### src/rtl/vc_arb_packet_mux_if.sv
// Handshake bundle for the packet-aware arbiter mux: N flit inputs, one flit output.
interface vc_arb_packet_mux_if #(
  parameter int p_num_reqs = 2,
  parameter int p_nbits    = 32
);
  logic [p_num_reqs-1:0]         in_val;
  logic [p_num_reqs-1:0]         in_rdy;
  logic [p_num_reqs*p_nbits-1:0] in_msg;
  logic [p_num_reqs-1:0]         in_last;
  logic                          out_val;
  logic                          out_rdy;
  logic [p_nbits-1:0]            out_msg;
  logic                          out_last;

  modport master (
    output in_val, in_msg, in_last, out_rdy,
    input  in_rdy, out_val, out_msg, out_last
  );

  modport slave (
    input  in_val, in_msg, in_last, out_rdy,
    output in_rdy, out_val, out_msg, out_last
  );
endinterface

### src/rtl/vc_arb_packet_mux.sv
// Round-robin packet mux: locks onto an input until its tail flit, 2-entry output FIFO.
// Latency 1 cycle minimum; in_rdy drops when the FIFO is full, independent of out_rdy.
module vc_arb_packet_mux #(
  parameter int p_num_reqs = 2,
  parameter int p_nbits    = 32
) (
  input logic              clk,
  input logic              reset,
  vc_arb_packet_mux_if.slave bus
);
  localparam int IW = $clog2(p_num_reqs);

  logic [1:0]            count;
  logic [p_nbits-1:0]    msg0, msg1;
  logic                  last0, last1;
  logic [p_num_reqs-1:0] prio;
  logic                  lock;
  logic [IW-1:0]         lock_id;

  logic [p_num_reqs-1:0] grant, rdy, acc;
  logic                  found;
  logic                  space, deq, acc_any, acc_last, wr_head;
  logic [IW-1:0]         acc_idx;
  logic [p_nbits-1:0]    acc_msg;

  assign space        = (count != 2'd2);
  assign deq          = (count != 2'd0) && bus.out_rdy;
  assign bus.out_val  = (count != 2'd0);
  assign bus.out_msg  = msg0;
  assign bus.out_last = last0;

  // Circular scan starting at the one-hot priority position.
  always_comb begin
    grant = '0;
    found = 1'b0;
    for (int k = 0; k < p_num_reqs; k++) begin
      for (int j = 0; j < p_num_reqs; j++) begin
        if (!found && prio[j] && bus.in_val[(j + k) % p_num_reqs]) begin
          grant[(j + k) % p_num_reqs] = 1'b1;
          found = 1'b1;
        end
      end
    end
  end

  always_comb begin
    rdy = '0;
    if (reset) begin
      if (lock) rdy[lock_id] = space;
      else      rdy = grant & {p_num_reqs{space}};
    end
  end

  assign bus.in_rdy = rdy;
  assign acc        = bus.in_val & rdy;
  assign acc_any    = |acc;

  always_comb begin
    acc_idx  = '0;
    acc_msg  = '0;
    acc_last = 1'b0;
    for (int i = 0; i < p_num_reqs; i++) begin
      if (acc[i]) begin
        acc_idx  = IW'(i);
        acc_msg  = bus.in_msg[i*p_nbits +: p_nbits];
        acc_last = bus.in_last[i];
      end
    end
  end

  // Incoming flit lands in the head slot when the FIFO is empty or is emptying this cycle.
  assign wr_head = (count == 2'd0) || deq;

  always_ff @(posedge clk) begin
    if (deq) begin
      msg0  <= msg1;
      last0 <= last1;
    end
    if (acc_any) begin
      if (wr_head) begin
        msg0  <= acc_msg;
        last0 <= acc_last;
      end else begin
        msg1  <= acc_msg;
        last1 <= acc_last;
      end
    end
  end

  always_ff @(posedge clk) begin
    if (!reset) begin
      count   <= 2'd0;
      lock    <= 1'b0;
      lock_id <= '0;
      prio    <= {{(p_num_reqs-1){1'b0}}, 1'b1};
    end else begin
      count <= count + {1'b0, acc_any} - {1'b0, deq};
      if (acc_any) begin
        if (acc_last) begin
          lock <= 1'b0;
          prio <= {acc[p_num_reqs-2:0], acc[p_num_reqs-1]};
        end else begin
          lock    <= 1'b1;
          lock_id <= acc_idx;
        end
      end
    end
  end
endmodule
### src/flat_wrapper.sv
// flat-port wrapper written by rule: the top's interface ports become plain ports
module vc_arb_packet_mux_flat 
#(
  parameter int p_num_reqs = 2,
  parameter int p_nbits    = 32
)
  (clk, reset, bus_in_val, bus_in_msg, bus_in_last, bus_out_rdy, bus_in_rdy, bus_out_val, bus_out_msg, bus_out_last);
  vc_arb_packet_mux_if #(.p_num_reqs(p_num_reqs), .p_nbits(p_nbits)) bus_i ();
  input logic clk;
  input logic reset;
  input wire logic [$bits(bus_i.in_val)-1:0] bus_in_val;
  input wire logic [$bits(bus_i.in_msg)-1:0] bus_in_msg;
  input wire logic [$bits(bus_i.in_last)-1:0] bus_in_last;
  input wire logic [$bits(bus_i.out_rdy)-1:0] bus_out_rdy;
  output wire logic [$bits(bus_i.in_rdy)-1:0] bus_in_rdy;
  output wire logic [$bits(bus_i.out_val)-1:0] bus_out_val;
  output wire logic [$bits(bus_i.out_msg)-1:0] bus_out_msg;
  output wire logic [$bits(bus_i.out_last)-1:0] bus_out_last;
  assign bus_i.in_val = bus_in_val;
  assign bus_i.in_msg = bus_in_msg;
  assign bus_i.in_last = bus_in_last;
  assign bus_i.out_rdy = bus_out_rdy;
  assign bus_in_rdy = bus_i.in_rdy;
  assign bus_out_val = bus_i.out_val;
  assign bus_out_msg = bus_i.out_msg;
  assign bus_out_last = bus_i.out_last;
  vc_arb_packet_mux #(.p_num_reqs(p_num_reqs), .p_nbits(p_nbits)) u_core (.clk(clk), .reset(reset), .bus(bus_i));
endmodule
### config.mk
export PLATFORM = ihp-sg13g2
export DESIGN_NAME = vc_arb_packet_mux_flat
export DESIGN_NICKNAME = d
export VERILOG_FILES = /design/src/rtl/vc_arb_packet_mux_if.sv /design/src/rtl/vc_arb_packet_mux.sv /design/src/flat_wrapper.sv
export SDC_FILE = /design/constraint.sdc
export NUM_CORES = 1
export LEC_CHECK = 0
export BUFFER_PORTS_ARGS = -buffer_cell sg13g2_buf_2
export CAP_MARGIN = 20
export CORE_MARGIN = 20
export CORE_UTILIZATION = 45
export CTS_CLUSTER_SIZE = 6
export DETAILED_ROUTE_END_ITERATION = 10
export GPL_ROUTABILITY_DRIVEN = 0
export HOLD_SLACK_MARGIN = 0.03
export PLACE_DENSITY = 0.7
export SLEW_MARGIN = 40
export SYNTH_ARGS = -nofsm -noshare
export SYNTH_HDL_FRONTEND = slang
export SYNTH_SLANG_ARGS = --single-unit
### constraint.sdc
create_clock -name clk -period 2.15 [get_ports clk]
set_clock_uncertainty 0.05 [all_clocks]
set_input_delay 0.215 -clock clk [delete_from_list [all_inputs] [get_ports clk]]
set_output_delay 0.215 -clock clk [all_outputs]
set_load 0.05 [all_outputs]
### Word-level counts from Yosys, hierarchy flattened

Cells that the tools add are included.

* equal/unequal tests: 1
* muxes and demuxes: 22
* reduce and logical (&&, ||, !) cells: 19
* bitwise logic cells: 5
* magnitude comparators: 2
* $add $sub $neg: 2

Operators with widths (count)
* $mux W32: 5
* $mux W1: 14
* $logic_and A1 B1 Y1: 9
* $and A2 B2 Y2: 3
* $reduce_and A2 Y1: 3
* $mux W2: 2
* $logic_not A1 Y1: 3
* $add A2 B1 Y2: 1
* $logic_not A2 Y1: 1
* $lt A1 B2 Y1 const B: 1
* $ne A2 B2 Y1 const B: 1
* $not A1 Y1: 2
* $reduce_bool A2 Y1: 1
* $reduce_or A2 Y1: 1
* $sub A2 B1 Y2: 1
* $demux W1 S1: 1
* $ge A1 B1 Y1 const B: 1
* $logic_or A1 B1 Y1: 1

* input bits: 71
* register bits after elaboration: 72
* output and inout bits: 36

### Depth between registers and ports, before layout

Gate-level depths: netlist of run 1.

* depth after elaboration: 22
* gate-level depth with buffers: 8
* mapped depth without buffers: 5

### Worst setup path after synthesis of run 1

No wires, ideal clock.

* path kind: register -> register
* start point: reg u_core.count[1]
* end point: reg u_core.msg0[15], in the netlist u_core.bus.out_msg[15]
* setup time: 0.122 ns
* slack: 0.843 ns
* stages on the path, launching flop included: 6
* data required time: 1.978 ns
* arrival: 1.135 ns
* path through: dfrbpq_1 -> or2_1 -> nand2_1 -> buf_1 -> mux2_1 -> mux2_1

* elaborated cells between the ends (all ways): 16
* those cells by class: 1 x eq/ne; 7 x mux; 3 x bitwise; 5 x reduce/logical

RTL lines
* start: declaration: RTL line vc_arb_packet_mux.sv:13 `logic [1:0] count;`
* start signal: assignment: RTL line vc_arb_packet_mux.sv:97 `count <= count + {1'b0, acc_any} - {1'b0, deq};`
* $reduce_bool A2 Y1 (*)
* named net bus_out_val: RTL line flat_wrapper.sv:16 `output wire logic [$bits(bus_i.out_val)-1:0] bus_out_val;`
* $logic_and A1 B1 Y1 (*): RTL line vc_arb_packet_mux.sv:27 `assign deq = (count != 2'd0) && bus.out_rdy;`
* $mux W32 or $logic_or A1 B1 Y1 (tied branches): RTL line vc_arb_packet_mux.sv:75, vc_arb_packet_mux.sv:72
* $mux W32: RTL line vc_arb_packet_mux.sv:80 `if (wr_head) begin`
* $mux W32 (*): RTL line vc_arb_packet_mux.sv:79 `if (acc_any) begin`
* end signal: assignment: RTL line vc_arb_packet_mux.sv:76 `msg0 <= msg1;`
* end signal: assignment: RTL line vc_arb_packet_mux.sv:81 `msg0 <= acc_msg;`
* end: declaration: RTL line vc_arb_packet_mux.sv:14 `logic [p_nbits-1:0] msg0, msg1;`

The timed path passes the listed nets; every way through them passes the cells marked *.
A chain may end at the register's enable or synchronous reset.

### Worst setup path after layout of run 1

* start point: reg u_core.lock
* end point: reg u_core.msg0[8], in the netlist u_core.bus.out_msg[8]

* cells in the longest elaborated chain, start to end: 7
* elaborated cells between the ends (all ways): 8
* those cells by class: 6 x mux; 1 x bitwise; 1 x reduce/logical

Ends and longest elaborated chain
* start: declaration: RTL line vc_arb_packet_mux.sv:17 `logic lock;`
* start signal: assignment: RTL line vc_arb_packet_mux.sv:93 `lock <= 1'b0;`
* start signal: assignment: RTL line vc_arb_packet_mux.sv:100 `lock <= 1'b0;`
* start signal: assignment: RTL line vc_arb_packet_mux.sv:103 `lock <= 1'b1;`
* $mux W2 (*): RTL line vc_arb_packet_mux.sv:49 `if (lock) rdy[lock_id] = space;`
* $mux W2 (*): RTL line vc_arb_packet_mux.sv:48 `if (reset) begin`
* $and A2 B2 Y2 (*): RTL line vc_arb_packet_mux.sv:55 `assign acc = bus.in_val & rdy;`
* $mux W32 (2 in series): RTL line vc_arb_packet_mux.sv:63 `if (acc[i]) begin`
* $mux W32: RTL line vc_arb_packet_mux.sv:80
* $mux W32 (*): RTL line vc_arb_packet_mux.sv:79

Every way passes the cells marked *; elsewhere a longest branch is shown, timed or not.

==> results.tsv, run 1 <==
metric	value	unit
run status	finished with violations	
failing checks	fanout limit	
Max-cap violations	0	
Peak Freq	0.587	GHz
IO Pins	107	
largest net degree at the start of global routing	17	
DRC Markers	0	
Final HPWL DP	11.2	mm
worst-path fanout max	8	
drt first pass iters	4	
DIE WIDTH	165	um
Well Taps	0	
Die Y	165	um
Mapped Cells	339	
Area Overhead vs Synth	24.2	%
largest family of logic cells by synthesized area	multiplexers	
ANT cells	0	
Worst EP required	2320	ps
Metal2 wire length	7.21	mm
Worst Setup Start Kind	register	
simple-gate share of the synthesized area	0.0831	
Crit. End Element	register	
Core Area	15000	um^2
# setup viols final	0	
clock sinks	72	
Compound-Gate Fraction of Synth Area	0.0590	
Worst-path clk slew	30	ps
FF/Latch Area	3530	um^2
design area	8710	um^2
max-fanout violation count	1	
Yosys warnings	1	
Placed Area	8260	um^2
Leak Pwr	0.444	uW
H-tree depth	4	
clock buffer depth	2	
worst slew pin tran	268	ps
layout cell share with drive strength beyond 1	0.239	
Final WS setup	447	ps
mux contribution to synthesized area	0.261	
via count of the first global-routing pass	3188	
Final Cycle Share	0.792	
Cell variety after synth	30	
Nets	612	
starting density of the core	0.466	
cell row count	32	
Seq cells post-synth	72	
CTS Buf Count	17	
post-synth top area share	0.503	
Routed Antenna Nets	0	
Seq/Total Area, Yosys	0.503	
post-synth top area cell	dfrbpq_1	
WL final	13.7	mm
RSZ-0062 raised after global routing	no	
most frequent cells in the layout	buf_2, mux2_1, dfrbpq_1, tiehi, inv_1	
DRT iter0 DRCs	110	
Clock Latency Late Sink	330	ps
total gr overflow	0	
Die ar.	27200	um^2
Hold WC Path Type	input port to register	
post-cts sizing count	0	
WL Metal3	6.22	mm
fill count	817	
All-Layer GR Usage	0.0711	
pwr dens	433	nW/um^2
Hold Vio Cnt, Final	0	
Via Count	2860	
Vias/cell	5.23	
syn avg cell area	20.7	um^2
fin crit period	1700	ps
setup_tns	0	ps
largest cells by area after synthesis	dfrbpq_1, mux2_1, o21ai_1, nand3_1, buf_16	
crit path DAT	1870	ps
WL/cell	25.0	um
post-synthesis xor/xnor area fraction	0.00207	
pre-CTS setup slack	438	ps
Final Max Tran Viols	0	
Crit Path Category	register to register	
Root Buffer	buf_4	
Buffers on Ports	106	
CTS tree	done	
Max VDD drop	6.88	mV
Slew headroom	0.893	
synthesized cell area	7010	um^2
most common cell after layout, fill and taps aside	buf_2	
initial antenna violation count	0	
first-pass GRT wire length	21.3	mm
Multi-input gate area	2840	um^2
routed wl Metal4	227	um
worst max-delay path: stages (launching register included):
cell and delay (ps):
dfrbpq_1 230, nand2_1 90, and4_1 280, a22oi_1 210
nor2b_2 230, buf_1 280, mux2_1 210
cells by family (layout without fill, tap and decap cells):
logic type	after synthesis	count (layout)
AND/OR/NAND/NOR	60	60
other	1	72
multiplexers	101	101
XOR/XNOR	1	1
buffers and inverters	59	196
flip-flops	72	72
AO/OA/AOI/OAI	45	45
cell usage after synthesis (all sizes together):
cell	instances
and2	3
nand2b	1
and3	3
xnor2	1
a21o	1
nor2b	3
nand2	5
nand3	33
nand4	1
nor3	3
and4	3
o21ai	41
tiehi	1
mux2	101
inv	36
a21oi	2
or2	1
or3	1
buf	23
nor2	3
a22oi	1
dfrbpq	72
layout make-up:
class | count | share of cell area
Tie cell | 72 | 0.0600
Sequential cell | 72 | 0.405
Multi-Input combinational cell | 207 | 0.326
Inverter | 36 | 0.0225
Clock inverter | 8 | 0.00500
Clock buffer | 17 | 0.0450
Timing Repair Buffer | 135 | 0.136
per-layer routing:
layer / part of all wire / GRT usage / vias to the layer above
Metal2: 0.53 / 0.175 / 1242
Metal1: - / - / 1573
Metal3: 0.45 / 0.116 / 39
Metal4: 0.017 / 0 / 6
Metal5: 0.0020 / 0 / -
flip-flops by register name, indices dropped and copies added, names as in the netlist:
name / flops
u_core.lock: 1
u_core.count: 2
u_core.bus.out_last: 1
u_core.prio: 2
u_core.msg1: 32
u_core.lock_id: 1
u_core.bus.out_msg: 32
u_core.last1: 1
worst paths after layout:
| check | depth (start not counted) | endpoint | slack, ps | from |
|---|---|---|---|---|
| hold reg to reg | 1 | u_core.msg1[9] | 270 | u_core.msg1[9] |
| setup / recovery | 6 | u_core.bus.out_msg[8] | 450 | u_core.lock |
| hold / removal | 4 | u_core.bus.out_msg[19] | 140 | bus_in_msg[19] |
| setup reg to reg | 6 | u_core.bus.out_msg[8] | 450 | u_core.lock |
power by group:
part           switching [uW]  internal (uW)  total, uW
logic                     352            300        652
registers                73.0           2100       2180
clock network             369            571        940
what timing repair did:
action	4_1_cts	5_1_grt
setup buffers	0	0
endpoints found under the hold margin	1	0
hold buffers	1	0
per-stage QoR:
stage | hold WS, ps | power, uW | utilization | cells
floorplan | 236 | 2680 | - | 410
detailed placement | 261 | 2850 | 0.549 | 521
global route | 118 | 3910 | 0.579 | 547
CTS | 120 | 3800 | 0.579 | 547
finish | 137 | 3770 | 0.579 | 547
global placement | 258 | 2840 | 0.549 | 521
(Power assumes the default switching activity.)
==> run 2, diff against run 1 <==
- PLACE_DENSITY: 0.7 -> 0.73
- clock period: 2.15 -> 1.4 ns (I/O delays scaled with it)
==> results.tsv, run 2 (synthesis results as in run 1) <==
metric	value	unit
run status	finished with violations	
failing checks	fanout limit	
Final Max Tran Viols	0	
clock buffer depth	2	
Hold WS	60.2	ps
Core Area	15000	um^2
Crit. End Element	primary output	
design area	9230	um^2
crit path DAT	1150	ps
post-route insts no fill	571	
Placed Area	8580	um^2
CTS tree	done	
Worst R2R Path Depth	8	
Slew headroom	0.921	
DIE WIDTH	165	um
ANT cells	0	
reg-to-reg slack, setup	80	ps
drt first pass iters	4	
initial antenna violation count	0	
Max VDD drop	7.27	mV
Worst EP required	1210	ps
Die ar.	27200	um^2
largest net degree at the start of global routing	17	
Worst-path clk slew	30	ps
WL final	14.2	mm
largest delay contributor family on the critical path	simple AND/OR/NAND/NOR gates	
Final HPWL DP	11.3	mm
Peak Freq	0.746	GHz
DRC Markers	0	
Worst Setup Start Kind	register	
# setup viols final	0	
Die Y	165	um
WL/cell	24.8	um
Crit Path Category	register to primary output	
Root Buffer	buf_4	
most common cell after layout, fill and taps aside	buf_2	
pwr dens	635	nW/um^2
cell depth of the worst hold path	4	
DRT iter0 DRCs	195	
worst-path fanout max	6	
most frequent cells in the layout	buf_2, mux2_1, tiehi	
Max-cap violations	0	
worst slew pin tran	199	ps
Clock Latency Late Sink	330	ps
reg2reg end	u_core.bus.out_msg[17]	
clock sinks	72	
critical-path cell list	and2_1, o21ai_1, buf_2, and4_1, buf_4	
Hold Vio Cnt, Final	0	
IO Pins	107	
cell with the largest stage delay on the worst path	dfrbpq_2	
cell row count	32	
WHS Endpoint	u_core.msg1[30]	
Final Cycle Share	0.957	
layout cell share with drive strength beyond 1	0.285	
H-tree depth	4	
Buffers on Ports	106	
total gr overflow	0	
Leak Pwr	0.427	uW
starting density of the core	0.466	
Routed Antenna Nets	0	
Final Util	0.614	
max-fanout violation count	1	
Area Overhead vs Synth	31.6	%
via count of the first global-routing pass	3193	
fin crit period	1340	ps
CTS Buf Count	17	
Well Taps	0	
Post-Place Cells	532	
Nets	636	
Hold WC Path Type	input port to register	
Vias/cell	5.23	
first-pass GRT wire length	21.0	mm
All-Layer GR Usage	0.0699	
critical path's largest stage delay	210	ps
crit path buf inv count	2	
reg-to-reg startpoint	u_core.lock	
min-delay src	bus_in_msg[30]	
Via Count	2987	
==> run 2: worst max path at each step <==
stage | startpoint | endpoint | slack (ps) | depth (start not counted)
global placement | u_core.count[0] | u_core.msg1[23] | 20 | 8
detailed placement | u_core.count[0] | u_core.msg1[23] | -20 | 8
floorplan | u_core.count[1] | u_core.bus.out_msg[15] | 90 | 5
CTS | u_core.lock | u_core.msg1[22] | 2 | 7
finish | u_core.prio[0] | bus_in_rdy[1] | 60 | 5
global route | u_core.prio[0] | bus_in_rdy[1] | -20 | 5
==> run 2: area by class of cell <==
cell class / instances / area [um^2]
flip-flops and latches: 72 / 3530
multi-input cells: 207 / 2840
clock buffers: 17 / 392
fillers: 766 / 5810
clock inverters: 8 / 43.5
repair buffers: 159 / 1700
tie cells: 72 / 523
inverters: 36 / 196
==> run 2: layer usage <==
layer / global-route usage / share of wire / wire [um] / up-vias
Metal3: 0.111 / 0.43 / 6160 / 53
Metal2: 0.176 / 0.54 / 7720 / 1314
Metal4: 0 / 0.022 / 308 / 0
Metal5: 0 / 0 / 0 / -
Metal1: - / - / - / 1620
==> run 2: worst reg2reg max path, stage delays in order, from the launching register on <==
cell,delay (ps)
dfrbpq_2,200
mux2_1,150
and4_1,170
buf_2,90
nand2_2,50
buf_2,100
buf_1,130
o21ai_1,160
mux2_1,120
==> run 2: timing repair <==
item | 4_1_cts | 5_1_grt
endpoints found under the hold margin | 3 | 0
endpoints found under the setup margin | 13 | 67
hold buffers | 1 | 0
pin swaps | 1 | 10
gates resized for setup | 5 | 15
setup buffers | 0 | 13
==> run 2: per-stage QoR <==
stage               setup TNS [ps]  power (uW)  worst slack (ps)
CTS                              0        5880              1.73
detailed placement           -47.9        4440             -15.8
floorplan                        0        4110              93.4
global route                 -19.6        6070             -18.2
finish                           0        5860              60.2
global placement                 0        4400              24.8
==> run 2: where the power goes <==
part / internal [uW] / switching, uW
Combinational: 522 / 556
Sequential: 3230 / 114
Clock: 877 / 561
Total: 4630 / 1230
==> run 3, diff against run 2 <==
- CORE_UTILIZATION: 45 -> 49
- HOLD_SLACK_MARGIN: 0.03 -> 0.1
- PLACE_DENSITY: 0.73 -> 0.78
==> results.tsv, run 3 (synthesis results as in run 1) <==
metric	value	unit
Slew headroom	0.909	
Area Overhead vs Synth	44.2	%
fin crit period	1380	ps
Well Taps	0	
CTS tree	done	
Final Max Tran Viols	0	
WL final	16.2	mm
Clock Latency Late Sink	340	ps
reg-to-reg startpoint	u_core.lock	
Die ar.	25500	um^2
largest net degree at the start of global routing	17	
layout cell share with drive strength beyond 1	0.249	
WHS Endpoint	u_core.bus.out_msg[31]	
Die Y	160	um
reg2reg end	u_core.bus.out_msg[1]	
Hold WC Path Type	input port to register	
drt first pass iters	4	
DIE WIDTH	160	um
min-delay src	bus_in_msg[63]	
reg-to-reg slack, setup	20	ps
Worst Setup Start Kind	register	
H-tree depth	4	
initial antenna violation count	0	
pwr dens	590	nW/um^2
Peak Freq	0.727	GHz
CTS Buf Count	17	
WL/cell	25.6	um
Max-cap violations	0	
most common cell after layout, fill and taps aside	buf_2	
Final Util	0.749	
most frequent cells in the layout	buf_2, mux2_1, tiehi	
ANT cells	0	
Via Count	3348	
first-pass GRT wire length	25.0	mm
Placed Area	8440	um^2
max-fanout violation count	1	
total gr overflow	0	
clock sinks	72	
Worst-path clk slew	30	ps
# setup viols final	0	
via count of the first global-routing pass	3557	
Final Cycle Share	0.983	
run status	finished with violations	
Buffers on Ports	106	
design area	10100	um^2
crit path DAT	1550	ps
failing checks	fanout limit	
All-Layer GR Usage	0.0883	
worst-path fanout max	8	
Final HPWL DP	11.3	mm
DRC Markers	0	
cell depth of the worst hold path	4	
Routed Antenna Nets	0	
cell row count	30	
Vias/cell	5.28	
DRT iter0 DRCs	160	
Worst R2R Path Depth	7	
Crit. End Element	register	
starting density of the core	0.519	
worst slew pin tran	227	ps
Hold Vio Cnt, Final	0	
fill count	531	
Root Buffer	buf_4	
Crit Path Category	register to register	
IO Pins	107	
Leak Pwr	0.308	uW
clock buffer depth	2	
Nets	699	
Max VDD drop	6.76	mV
Overall Power	5970	uW
Worst EP required	1570	ps
Core Area	13500	um^2
[run 3: changes by cell type in the layout (fill, tap and decap cells not counted), sizes merged]
cell	previous run	this run
buf	175	172
dlygate4sd3	1	67
[run 3: worst max-delay path by stage]
stage	slack [ps]	start	to	depth (start not counted)
final	20	u_core.lock	u_core.bus.out_msg[1]	7
after CTS	8	u_core.prio[0]	bus_in_rdy[1]	5
after detailed placement	-1	u_core.count[0]	u_core.msg1[25]	7
after global placement	50	u_core.count[0]	u_core.msg1[23]	7
after floorplan	90	u_core.count[1]	u_core.bus.out_msg[15]	5
after global routing	-60	u_core.prio[0]	u_core.msg1[3]	8
[run 3: cell type report]
type                            instances  area, um^2  share of cell area
Clock buffer                           17         392              0.0388
Clock inverter                          8        43.5             0.00431
Inverter                               36         196              0.0194
Multi-Input combinational cell        207        2850               0.282
Sequential cell                        72        3530               0.349
Tie cell                               72         523              0.0517
Timing Repair Buffer                  222        2580               0.255
[run 3: worst max-delay path, stage by stage, from the launching register on]
cell and delay (ps):
dfrbpq_1 210, mux2_1 160, and4_1 190, a22oi_1 140
nor2b_2 90, buf_8 100, buf_4 130, mux2_1 170
[run 3: timing repair]
| action | 4_1_cts | 5_1_grt |
|---|---|---|
| gates resized for setup | 4 | 14 |
| endpoints found under the setup margin | 8 | 60 |
| hold buffers | 67 | 0 |
| pin swaps | 1 | 8 |
| setup buffers | 2 | 9 |
| endpoints found under the hold margin | 69 | 0 |
[run 3: where the power goes]
group	internal, uW	switching [uW]
clock network	879	568
logic	596	581
registers	3230	113
[run 3: through the flow]
stage | TNS, ps | hold slack, ps | instances | setup slack (ps)
floorplan | 0 | 161 | 410 | 93.4
global route | -796 | 107 | 634 | -57.7
finish | 0 | 113 | 634 | 23.7
detailed placement | -1.20 | 259 | 531 | -1.20
CTS | 0 | 108 | 625 | 8.46
global placement | 0 | 258 | 531 | 45.2
[run 3: layer usage]
metal / part of all wire / vias to the layer above / global-route usage / wire length [um]
Metal4: 0.027 / 2 / 0.00337 / 435
Metal3: 0.42 / 69 / 0.128 / 6730
Metal5: 0.00086 / - / 0 / 14
Metal2: 0.56 / 1530 / 0.234 / 9030
Metal1: - / 1747 / - / -
